### config.mk
export PLATFORM = asap7
export DESIGN_NAME = pcileech_tx_arbiter_flat
export DESIGN_NICKNAME = d
export VERILOG_FILES = /design/src/rtl/pcileech_tx_arbiter_if.sv /design/src/rtl/pcileech_tx_arbiter.sv /design/src/flat_wrapper.sv
export SDC_FILE = /design/constraint.sdc
export NUM_CORES = 1
export LEC_CHECK = 0
export BUFFER_PORTS_ARGS = -buffer_cell BUFx2_ASAP7_75t_R
export CORE_UTILIZATION = 48
export CORNER = WC
export CTS_BUF_LIST = BUFx8_ASAP7_75t_R
export CTS_CLUSTER_DIAMETER = 10
export DETAILED_ROUTE_END_ITERATION = 8
export GPL_TIMING_DRIVEN = 0
export PLACE_DENSITY_LB_ADDON = 0.05
export SLEW_MARGIN = 20
export SYNTH_ARGS = -nofsm -noshare
export SYNTH_HDL_FRONTEND = slang
export SYNTH_SLANG_ARGS = --single-unit
### constraint.sdc
# times in ps, capacitances in fF
create_clock -name CLK -period 630 [get_ports CLK]
set_input_delay 94.5 -clock CLK [delete_from_list [all_inputs] [get_ports CLK]]
set_output_delay 94.5 -clock CLK [all_outputs]
set_load 0.5 [all_outputs]
### src/rtl/pcileech_tx_arbiter_if.sv
// Handshake bundle between the per-source TX FIFOs, the TX arbiter and the FT601 TX FIFO write port.
// The arbiter connects through the master modport; the surrounding sources and sink use slave.
interface pcileech_tx_arbiter_if #(
    parameter int NUM_CH = 4
);
    logic [NUM_CH*64-1:0] ch_data;
    logic [NUM_CH-1:0]    ch_valid;
    logic [NUM_CH-1:0]    ch_last;
    logic [NUM_CH-1:0]    ch_ready;
    logic                 tx_almost_full;
    logic [63:0]          tx_data;
    logic                 tx_wren;
    logic                 drop_pulse;
    logic                 timeout_pulse;
    logic [NUM_CH*16-1:0] stat_words;

    modport master (
        input  ch_data, ch_valid, ch_last, tx_almost_full,
        output ch_ready, tx_data, tx_wren, drop_pulse, timeout_pulse, stat_words
    );

    modport slave (
        output ch_data, ch_valid, ch_last, tx_almost_full,
        input  ch_ready, tx_data, tx_wren, drop_pulse, timeout_pulse, stat_words
    );
endinterface

### src/rtl/pcileech_tx_arbiter.sv
// Packet-aware N-channel arbiter merging MAGIC-tagged 64-bit words into the FT601 TX FIFO.
// Define PCILEECH_TX_ARB_STATS_EN to build saturating per-channel forwarded-word counters.
module pcileech_tx_arbiter #(
    parameter int NUM_CH       = 4,
    parameter int ARB_RR       = 0,
    parameter int LOCK_TIMEOUT = 1023
) (
    input  logic                  CLK,
    input  logic                  RESET,
    pcileech_tx_arbiter_if.master bus
);
    localparam int               IDX_W    = $clog2(NUM_CH);
    localparam logic [IDX_W:0]   NUM_CH_W = (IDX_W+1)'(NUM_CH);
    localparam logic [IDX_W-1:0] LAST_IDX = IDX_W'(NUM_CH - 1);
    localparam logic [15:0]      WD_LIMIT = 16'(LOCK_TIMEOUT);
    localparam logic [7:0]       MAGIC    = 8'h77;

    typedef enum logic [0:0] {
        ST_IDLE   = 1'b0,
        ST_LOCKED = 1'b1
    } state_t;

    state_t           state_r, state_next_s;
    logic [IDX_W-1:0] lock_idx_r, lock_idx_next_s;
    logic [IDX_W-1:0] rr_ptr_r, rr_ptr_next_s;
    logic [15:0]      wd_r, wd_next_s;
    logic [IDX_W-1:0] start_s, win_idx_s, grant_idx_s;
    logic             win_found_s, grant_req_s, grant_en_s;
    logic [63:0]      grant_data_s;
    logic             grant_last_s, magic_ok_s, fwd_s, drop_s, timeout_s;
    logic [NUM_CH-1:0] ready_s;
    logic [63:0]      tx_data_r;
    logic             tx_wren_r, drop_pulse_r, timeout_pulse_r;

    function automatic logic [IDX_W-1:0] next_idx(input logic [IDX_W-1:0] idx);
        if (idx == LAST_IDX) begin
            return '0;
        end else begin
            return idx + {{(IDX_W-1){1'b0}}, 1'b1};
        end
    endfunction

    assign start_s = (ARB_RR != 0) ? rr_ptr_r : '0;

    // Idle-state winner: first valid channel scanning upward from start_s with wrap.
    always_comb begin
        logic [IDX_W:0] cand;
        win_found_s = 1'b0;
        win_idx_s   = '0;
        cand        = '0;
        for (int k = 0; k < NUM_CH; k++) begin
            cand = {1'b0, start_s} + (IDX_W+1)'(k);
            if (cand >= NUM_CH_W) begin
                cand = cand - NUM_CH_W;
            end else begin
                cand = cand;
            end
            if (!win_found_s && bus.ch_valid[cand[IDX_W-1:0]]) begin
                win_found_s = 1'b1;
                win_idx_s   = cand[IDX_W-1:0];
            end else begin
                win_found_s = win_found_s;
            end
        end
    end

    // Grant source: fresh arbitration when idle, only the held channel while locked.
    always_comb begin
        grant_idx_s = win_idx_s;
        grant_req_s = win_found_s;
        if (state_r == ST_LOCKED) begin
            grant_idx_s = lock_idx_r;
            grant_req_s = bus.ch_valid[lock_idx_r];
        end else begin
            grant_idx_s = win_idx_s;
            grant_req_s = win_found_s;
        end
    end

    assign grant_en_s   = grant_req_s & ~RESET & ~bus.tx_almost_full;
    assign grant_data_s = bus.ch_data[{grant_idx_s, 6'd0} +: 64];
    assign grant_last_s = bus.ch_last[grant_idx_s];
    assign magic_ok_s   = (grant_data_s[7:0] == MAGIC);
    assign fwd_s        = grant_en_s & magic_ok_s;
    assign drop_s       = grant_en_s & ~magic_ok_s;

    // One-hot ready toward the granted channel only.
    always_comb begin
        ready_s = '0;
        if (grant_en_s) begin
            ready_s[grant_idx_s] = 1'b1;
        end else begin
            ready_s = '0;
        end
    end

    // Lock FSM with watchdog; a transfer in the expiry cycle clears the watchdog, so it wins.
    always_comb begin
        state_next_s    = state_r;
        lock_idx_next_s = lock_idx_r;
        rr_ptr_next_s   = rr_ptr_r;
        wd_next_s       = wd_r;
        timeout_s       = 1'b0;
        case (state_r)
            ST_IDLE: begin
                wd_next_s = 16'd0;
                if (grant_en_s && !grant_last_s) begin
                    state_next_s    = ST_LOCKED;
                    lock_idx_next_s = grant_idx_s;
                end else if (grant_en_s) begin
                    rr_ptr_next_s = next_idx(grant_idx_s);
                end else begin
                    state_next_s = ST_IDLE;
                end
            end
            ST_LOCKED: begin
                if (grant_en_s) begin
                    wd_next_s = 16'd0;
                    if (grant_last_s) begin
                        state_next_s  = ST_IDLE;
                        rr_ptr_next_s = next_idx(lock_idx_r);
                    end else begin
                        state_next_s = ST_LOCKED;
                    end
                end else if ((wd_r + 16'd1) == WD_LIMIT) begin
                    state_next_s  = ST_IDLE;
                    rr_ptr_next_s = next_idx(lock_idx_r);
                    wd_next_s     = 16'd0;
                    timeout_s     = 1'b1;
                end else begin
                    wd_next_s = wd_r + 16'd1;
                end
            end
            default: begin
                state_next_s = ST_IDLE;
                wd_next_s    = 16'd0;
            end
        endcase
    end

    // Arbitration state registers.
    always_ff @(posedge CLK) begin
        if (RESET) begin
            state_r    <= ST_IDLE;
            lock_idx_r <= '0;
            rr_ptr_r   <= '0;
            wd_r       <= 16'd0;
        end else begin
            state_r    <= state_next_s;
            lock_idx_r <= lock_idx_next_s;
            rr_ptr_r   <= rr_ptr_next_s;
            wd_r       <= wd_next_s;
        end
    end

    // Registered downstream write port and status pulses.
    always_ff @(posedge CLK) begin
        if (RESET) begin
            tx_data_r       <= 64'd0;
            tx_wren_r       <= 1'b0;
            drop_pulse_r    <= 1'b0;
            timeout_pulse_r <= 1'b0;
        end else begin
            tx_wren_r       <= fwd_s;
            drop_pulse_r    <= drop_s;
            timeout_pulse_r <= timeout_s;
            if (fwd_s) begin
                tx_data_r <= grant_data_s;
            end
        end
    end

    assign bus.ch_ready      = ready_s;
    assign bus.tx_data       = tx_data_r;
    assign bus.tx_wren       = tx_wren_r;
    assign bus.drop_pulse    = drop_pulse_r;
    assign bus.timeout_pulse = timeout_pulse_r;

`ifdef PCILEECH_TX_ARB_STATS_EN
    logic [15:0]          stat_r [NUM_CH];
    logic [NUM_CH*16-1:0] stat_flat_s;

    // Saturating count of words actually written downstream, per channel.
    always_ff @(posedge CLK) begin
        if (RESET) begin
            for (int i = 0; i < NUM_CH; i++) begin
                stat_r[i] <= 16'd0;
            end
        end else if (fwd_s && (stat_r[grant_idx_s] != 16'hFFFF)) begin
            stat_r[grant_idx_s] <= stat_r[grant_idx_s] + 16'd1;
        end
    end

    // Flatten counters onto the status bus.
    always_comb begin
        stat_flat_s = '0;
        for (int i = 0; i < NUM_CH; i++) begin
            stat_flat_s[16*i +: 16] = stat_r[i];
        end
    end

    assign bus.stat_words = stat_flat_s;
`else
    assign bus.stat_words = '0;
`endif

endmodule

### src/flat_wrapper.sv
// flat-port wrapper written by rule: the top's interface ports become plain ports
module pcileech_tx_arbiter_flat 
#(
    parameter int NUM_CH       = 4,
    parameter int ARB_RR       = 0,
    parameter int LOCK_TIMEOUT = 1023
)
  (CLK, RESET, bus_ch_data, bus_ch_valid, bus_ch_last, bus_tx_almost_full, bus_ch_ready, bus_tx_data, bus_tx_wren, bus_drop_pulse, bus_timeout_pulse, bus_stat_words);
  pcileech_tx_arbiter_if #(.NUM_CH(NUM_CH)) bus_i ();
  input  logic CLK;
  input  logic RESET;
  input wire logic [$bits(bus_i.ch_data)-1:0] bus_ch_data;
  input wire logic [$bits(bus_i.ch_valid)-1:0] bus_ch_valid;
  input wire logic [$bits(bus_i.ch_last)-1:0] bus_ch_last;
  input wire logic [$bits(bus_i.tx_almost_full)-1:0] bus_tx_almost_full;
  output wire logic [$bits(bus_i.ch_ready)-1:0] bus_ch_ready;
  output wire logic [$bits(bus_i.tx_data)-1:0] bus_tx_data;
  output wire logic [$bits(bus_i.tx_wren)-1:0] bus_tx_wren;
  output wire logic [$bits(bus_i.drop_pulse)-1:0] bus_drop_pulse;
  output wire logic [$bits(bus_i.timeout_pulse)-1:0] bus_timeout_pulse;
  output wire logic [$bits(bus_i.stat_words)-1:0] bus_stat_words;
  assign bus_i.ch_data = bus_ch_data;
  assign bus_i.ch_valid = bus_ch_valid;
  assign bus_i.ch_last = bus_ch_last;
  assign bus_i.tx_almost_full = bus_tx_almost_full;
  assign bus_ch_ready = bus_i.ch_ready;
  assign bus_tx_data = bus_i.tx_data;
  assign bus_tx_wren = bus_i.tx_wren;
  assign bus_drop_pulse = bus_i.drop_pulse;
  assign bus_timeout_pulse = bus_i.timeout_pulse;
  assign bus_stat_words = bus_i.stat_words;
  pcileech_tx_arbiter #(.NUM_CH(NUM_CH), .ARB_RR(ARB_RR), .LOCK_TIMEOUT(LOCK_TIMEOUT)) u_core (.CLK(CLK), .RESET(RESET), .bus(bus_i));
endmodule
== After elaboration in Yosys (flattened, before gate mapping) ==
Cells that the tools add are included.
Widths: inputs -> output; s select.
Storage, ports and cells
  register bits after elaboration: 86
  bits of input ports: 267
  logic and storage cells: 58
Cells by class
  add/sub/neg operators: 1
  order comparisons: 3
  eq/ne operators: 2
  shift-type cells: 1
  muxes and demuxes: 25
  bitwise gates (word level): 8
  reduce and logical (&&, ||, !) cells: 11
Operators by type and width (number)
  $shiftx 256x9->64: 1
  $mux 16: 2
  $pmux 16 s2: 1
  $add 16x1->16 const B: 1
  $eq 16x10->1 const B: 1
  $mux 1: 14
  $eq 8x7->1 const B: 1
  $lt 2x3->1 const B: 2
  $mux 2: 3
  $logic_and 1x1->1: 5
  $and 1x1->1: 4
  $bmux 1 s2: 2
  $logic_not 1->1: 4
  $mux 4: 1
  $not 1->1: 4
  $reduce_or 3->1: 1
  $demux 1 s2: 1
  $ge 2x1->1 const B: 1
  $pmux 1 s2: 1
  $reduce_and 2->1: 1

== Logic depth before layout (Yosys ltp) ==
Gate-level depths: netlist (run 1).
  depth after elaboration: 17
  gate-level depth with buffers: 11
  gate-level depth less buffers: 7

== Worst setup path before layout (run 1) ==
OpenSTA, ideal clock, no wires.
  path type: flip-flop to flip-flop
  from: register u_core.wd_r[0]
  to: register u_core.wd_r[15]
  setup time: 8.2 ps
  arrival time: 575.5 ps
  data required time: 621.8 ps
  slack: 46.3 ps
  stages on the path, launching flop included: 11
  path buffers: 3
  clock period less this slack: 583.7 ps
  cells stage by stage: DFFHQNx1 > OR5x1 > BUFx3 > OR5x1 > OR2x2 > BUFx6f > OAI21x1 > AND5x2 > AOI21x1 > OA211x2 > BUFx3
On the way
  longest elaborated chain between the ends: 5
RTL lines
  start, declared: line pcileech_tx_arbiter.sv:26  | logic [15:0] wd_r, wd_next_s;
  start signal, assigned: line pcileech_tx_arbiter.sv:152  | wd_r <= wd_next_s;
  $add 16x1->16 *: line pcileech_tx_arbiter.sv:125, pcileech_tx_arbiter.sv:131
  $eq 16x10->1: line pcileech_tx_arbiter.sv:125  | end else if ((wd_r + 16'd1) == WD_LIMIT) begin
  $mux 16 *: line pcileech_tx_arbiter.sv:125
  $mux 16 *: line pcileech_tx_arbiter.sv:117  | if (grant_en_s) begin
  $pmux 16 s2 *: line pcileech_tx_arbiter.sv:104  | case (state_r)
Mark *: on every way between the ends. The rest lies on a longest branch, timed or not.
A chain may end at the register's enable or synchronous reset.

== Worst setup path after layout (run 1) ==
  from: register u_core.wd_r[1]
  to: register u_core.wd_r[15]
Same word-level chain as after synthesis.

==> flow_summary_export.csv, run 1 <==
group,metric,value,unit
die,start_util,48.8,%
placed_design,port_buffers,337,
route,via_count,8689,
run,maxCapViolations,0,
sta,layout_setup_ws,16.7,ps
setup_path,crit_type,"flip-flop to flip-flop",
layout,mostFrequentLayoutCells,"BUFx2 (459), AND2x2 (173), DFFHQNx1 (86)",
grt,grt_pass1_wl,4070,um
layout,drive_above_1_share,62.9,%
die,fp.dieW,15.9,um
sta,fin_crit,613,ps
clock_network,root_buffer,"BUFx8",
setup_path,critPathCaptureType,"flip-flop",
clock_network,clkSinkCount,86,
sta,finalHoldViolCount,0,
grt,grt_pass1_vias,8269,
grt,grt-ovfl-total,0,
yosys,ys_warn_count,1,
die,coreArea,191,um^2
die,ios,402,
yosys,avgSynthCellArea,0.108,um^2
layout,n_antenna_cell,0,
route,drc,0,
route,viasPerCell,6.27,
route,drt_iter0_drc,141,
power,powerDensity,2470,mW/mm^2
layout,final_nets,1547,
route,wire_per_inst,2.01,um
power,power.total,311,uW
layout,syn2layout_area_growth,35.2,%
clock_network,clock_path_buffers,2,
setup_path,timing.critical_path.from_type,"flip-flop",
clock_network,h-tree-depth,3,
route,dr.pass1.iters,3,
sta,fin_skew,4.55,ps
sta,slew_headroom,64.2,%
setup_path,critPathMaxStageDelay,104,ps
placed_design,gp_congestion,0.587,
worst_hold_path,hp-class,"input port to flip-flop",
clock_network,clkTransAtPathRegs,25,ps
yosys,synth.ff_latch_count,86,
sta,tightest_slew,115,ps
setup_path,crit_path_top_delay_cell,"DFFHQNx1",
setup_path,arrival,688,ps
die,rows,51,
clock_network,cts-buffers-inserted,9,
yosys,synth_cells,866,
placed_design,hpwl,2320,um
sta,setup_viol,0,
placed_design,place_ws,8.42,ps
setup_path,crit_chain,"OR5x1, BUFx3, OR5x1, OR2x2, BUFx6f, OAI21x1, AND5x2, AOI21x1, OA211x2, BUFx3",
sta,finalSetupTns,0,ps
die,die_area,254,um^2
sta,fin_crit_sh,97.3,%
clock_network,cts_tree,"built",
power,irDropWorstVdd,0.00139,V
setup_path,required,704,ps
sta,slew_viol_final,0,
clock_network,clock_latency,77,ps
route,totalWireLength,2780,um
grt,grt_max_degree,20,
power,cellLeakagePower,1.93,uW
run_status,outcome,"complete, no violations",
sta,fmax,1630,MHz
route,final_antenna_net_count,0,
sta,rsz0062_at_grt,"false",
die,die_h,15.9,um
yosys,synthesis.area,93.2,um^2
grt,track_usage,12.8,%
setup_path,crit_fanout,7,
yosys,ys_types,32,
layout,final_common_cell,"BUFx2",
yosys,synth_seq_area_share,26.9,%
-- power breakdown --
part	total, uW	internal (uW)	switching [uW]
Clock	91.7	47.9	43.8
Sequential	129	128	0.264
Combinational	90.6	52.9	36.0
-- metal layers --
| layer | part of all wire, % | GRT usage, % | wire (um) | vias up |
|---|---|---|---|---|
| M1 | - | - | - | 3559 |
| M2 | 34 | 27.4 | 954 | 4230 |
| M3 | 42 | 23.6 | 1150 | 664 |
| M4 | 15 | 6.66 | 425 | 234 |
| M5 | 8.8 | 5.44 | 244 | 2 |
| M6 | 0 | 0 | 0 | 0 |
| M7 | 0 | 0 | 0 | - |
-- what timing repair did --
| item | CTS | global route |
|---|---|---|
| gates resized for setup | 5 | 1 |
| hold buffers | 0 | 0 |
| setup buffers | 0 | 5 |
| hold endpoints to repair | 0 | 0 |
| pin swaps | 0 | 1 |
| setup endpoints to repair | 3 | 9 |
-- sequential cells by signal, indices dropped and copies added, names as in the netlist --
register                  flops
u_core.bus.drop_pulse         1
u_core.bus.timeout_pulse      1
u_core.bus.tx_data           64
u_core.bus.tx_wren            1
u_core.lock_idx_r             2
u_core.state_r                1
u_core.wd_r                  16
-- worst paths after layout --
kind,start,to,slack (ps),cells past startpoint
worst max-delay path,u_core.wd_r[1],u_core.wd_r[15],17,10
worst min-delay path,RESET,u_core.lock_idx_r[0],45,2
worst max register to register,u_core.wd_r[1],u_core.wd_r[15],17,10
worst min register to register,u_core.bus.tx_data[7],u_core.bus.tx_data[7],79,1
-- kinds of logic (layout without fill, tap and decap cells) --
group                  after synthesis  after routing  share of synthesized area, %
buffers and inverters              203            558                          13.6
XOR/XNOR                             7              7                          1.20
AND/OR/NAND/NOR                    361            361                          34.6
other                                1             64                        0.0469
flip-flops                          86             86                          26.9
AO/OA/AOI/OAI                      208            208                          23.7
-- synth_stat cells --
cell type,count,area share [%]
NAND2x1,13,1.2
OR3x1,66,6.2
AND3x1,17,1.6
NAND3x1,1,0.17
OR4x1,5,0.55
BUFx3,3,0.28
AO31x2,1,0.25
INVx1,76,3.6
OR2x2,12,1.1
AND5x2,1,0.31
OA31x2,1,0.23
BUFx6f,1,0.16
DFFHQNx1,86,27
AOI21x1,3,0.38
OA21x2,65,7.1
OAI21x1,10,1.3
OAI22x1,1,0.16
XOR2x2,5,0.86
OA22x2,1,0.16
AND4x1,2,0.22
AND2x2,173,16
NOR3x1,1,0.17
XNOR2x2,2,0.34
AO21x1,60,5.6
TIELOx1,1,0.047
AND5x1,4,0.50
OA211x2,63,7.9
OR5x1,2,0.25
AOI211x1,2,0.38
BUFx2,123,9.6
NOR2x1,64,6.0
AOI221x1,1,0.22
-- worst max-delay path, delay by kind of cell (launching register included) --
family,cells,cell delay [ps]
DFF,1,104
and+or+nand+nor,4,286
AOI/OAI and AO/OA,3,121
buffers and inverters,3,98
-- final cells by class --
class / instances / area (um^2)
clock buffer: 11 / 1.92
tap: 102 / 2.97
inverter: 76 / 3.34
tie: 64 / 2.80
clock inverter: 4 / 0.262
sequential: 86 / 25.1
buffer: 125 / 9.33
fill: 1201 / 65.1
multi-input combinational: 576 / 55.4
timing repair buffer: 342 / 24.9
-- through the flow --
stage | instances | util (%) | area (um^2) | hold slack [ps]
6_report | 1386 | 65.9 | 126 | 44.9
5_1_grt | 1386 | 65.9 | 126 | 43.5
4_1_cts | 1381 | 65.7 | 126 | 42.5
3_5_place_dp | 1368 | 64.6 | 123 | 79.2
3_3_place_gp | 1368 | 64.6 | 123 | 79.6
2_1_floorplan | 929 | - | 96.0 | 76.9
Note: power is estimated with default switching activity, not from simulation.
==> run 2: changes to the inputs <==
Settings changed: CORE_ASPECT_RATIO from default to 1.75.
==> run 2 against run 1 <==
- clock skew increased by 2.3 ps
- maximum frequency decreased by 0.41%
- sequential power about the same
- global-route usage decreased by 0.19 points
- die area increased by 0.86%
- clock power increased by 3.1%
- sequential share of layout area decreased by 0.18 points
- critical path depth unchanged
- clock-buffer cell count decreased by 1
- cell area increased by 0.91%
- total power increased by 0.56%
==> flow_summary_export.csv, run 2 (synthesis results as in run 1) <==
group,metric,value,unit
die,rows,67,
setup_path,timing.critical_path.from_type,"flip-flop",
route,drc,0,
clock_network,hold_buffers,0,
power,p_int,227,uW
setup_path,critPathCaptureType,"flip-flop",
power,powerDensity,2460,mW/mm^2
placed_design,port_buffers,337,
sta,setup_viol,0,
route,wl_m4,371,um
sta,fin_crit,616,ps
setup_path,crit_type,"flip-flop to flip-flop",
route,final_antenna_net_count,0,
power,switching_share,26.7,%
layout,n_antenna_cell,0,
sta,fin_crit_sh,97.7,%
power,power_frac_comb,28.7,%
placed_design,gp_congestion,0.575,
layout,drive_above_1_share,62.9,%
setup_path,required,704,ps
route,totalWireLength,2730,um
route,wire_per_inst,1.92,um
route,drt_iter0_drc,129,
run_status,outcome,"complete, no violations",
run,maxCapViolations,0,
power,p_sw,83.5,uW
layout,mostFrequentLayoutCells,"BUFx2 (462), AND2x2 (173), DFFHQNx1 (86)",
clock_network,cts_tree,"built",
sta,rsz0062_at_grt,"true",
clock_network,clock_latency,79,ps
clock_network,cts-buffers-inserted,9,
power,clkPwrFrac,30.2,%
placed_design,placedCellCount,1400,
route,wl_m3,1250,um
layout,largest_reg_flops,64,
die,die_h,20.4,um
placed_design,hpwl,2330,um
layout,layout.cells.non_filler,1421,
die,fp.dieW,12.5,um
grt,grt_pass1_wl,4090,um
route,wl_m2,830,um
sta,tightest_slew,133,ps
setup_path,arrival,689,ps
die,start_util,49.2,%
grt,grt_max_degree,20,
clock_network,clkSinkCount,86,
layout,final_common_cell,"BUFx2",
die,coreArea,190,um^2
clock_network,clkTransAtPathRegs,27,ps
setup_path,crit_fanout,7,
sta,finalHoldViolCount,0,
layout,final_nets,1549,
power,irDropWorstVdd,0.00188,V
route,via_count,8566,
layout,syn2layout_area_growth,36.5,%
die,ios,402,
route,dr.pass1.iters,4,
grt,grt-ovfl-total,0,
sta,hold_ws,42.2,ps
clock_network,clock_path_buffers,2,
grt,track_usage,12.6,%
sta,slew_headroom,58.5,%
power,cellLeakagePower,1.93,uW
layout,final_core_util,67.1,%
die,die_area,256,um^2
grt,grt_pass1_vias,8487,
clock_network,root_buffer,"BUFx8",
sta,fin_skew,6.86,ps
power,pwr-share-seq,41.1,%
sta,slew_viol_final,0,
worst_hold_path,hp-class,"input port to flip-flop",
sta,fmax,1620,MHz
setup_path,r2r_slack,14,ps
clock_network,h-tree-depth,3,
route,viasPerCell,6.03,
[run 2: repair_timing]
item                                    in CTS  in global routing
resized for setup                            4                  1
setup buffers                                0                  7
endpoints found under the setup margin       3                 13
cloned                                       0                  0
pin swaps                                    0                  1
[run 2: routing by layer]
layer,part of all wire (%),track usage [%],vias to the layer above
M6,0,0,0
M4,14,7.30,222
M3,46,25.5,552
M5,10,6.57,0
M2,30,22.5,4228
M1,-,-,3564
M7,0,0,-
[run 2: worst paths after layout]
path                                       startpoint                     to  depth (start not counted)
worst min register to register  u_core.bus.tx_data[3]  u_core.bus.tx_data[3]                          1
worst max-delay path                   u_core.wd_r[2]        u_core.wd_r[15]                         10
worst max register to register         u_core.wd_r[2]        u_core.wd_r[15]                         10
worst min-delay path                            RESET   u_core.lock_idx_r[1]                          2
[run 2: area by class of cell]
type | instances | area [um^2]
buffer | 125 | 9.30
clock buffer | 10 | 1.75
clock inverter | 6 | 0.554
fill | 1185 | 62.3
inverter | 76 | 3.34
multi-input combinational | 576 | 55.4
sequential | 86 | 25.1
tap | 134 | 3.91
tie | 64 | 2.80
timing repair buffer | 344 | 25.1
[run 2: per-stage QoR]
step / total power [uW] / setup TNS (ps) / worst slack (ps) / area (um^2)
4_1_cts: 312 / 0 / 4.16 / 127
5_1_grt: 322 / -2.95 / -2.95 / 127
3_5_place_dp: 222 / 0 / 10.9 / 124
2_1_floorplan: 192 / 0 / 46.3 / 96.0
6_report: 313 / 0 / 14.2 / 127
3_3_place_gp: 221 / 0 / 11.1 / 124
[run 2: power groups by stage]
| stage | Combinational, uW | Clock (uW) | Sequential, uW |
|---|---|---|---|
| after floorplan | 58.7 | 0 | 133 |
| after global placement | 88.2 | 0 | 133 |
| after detailed placement | 88.6 | 0 | 133 |
| after CTS | 88.7 | 94.6 | 129 |
| after global routing | 94.6 | 98.8 | 128 |
| final | 89.8 | 94.5 | 128 |
[run 2: worst max-delay path: stages, from the launching register on]
cell and delay [ps]:
DFFHQNx1 100, OR5x1 76, BUFx3 40, OR5x1 99, OR2x2 51, BUFx6f 30, OAI21x1 21, AND5x2 64
AOI21x1 35, OA211x2 65, BUFx3 29
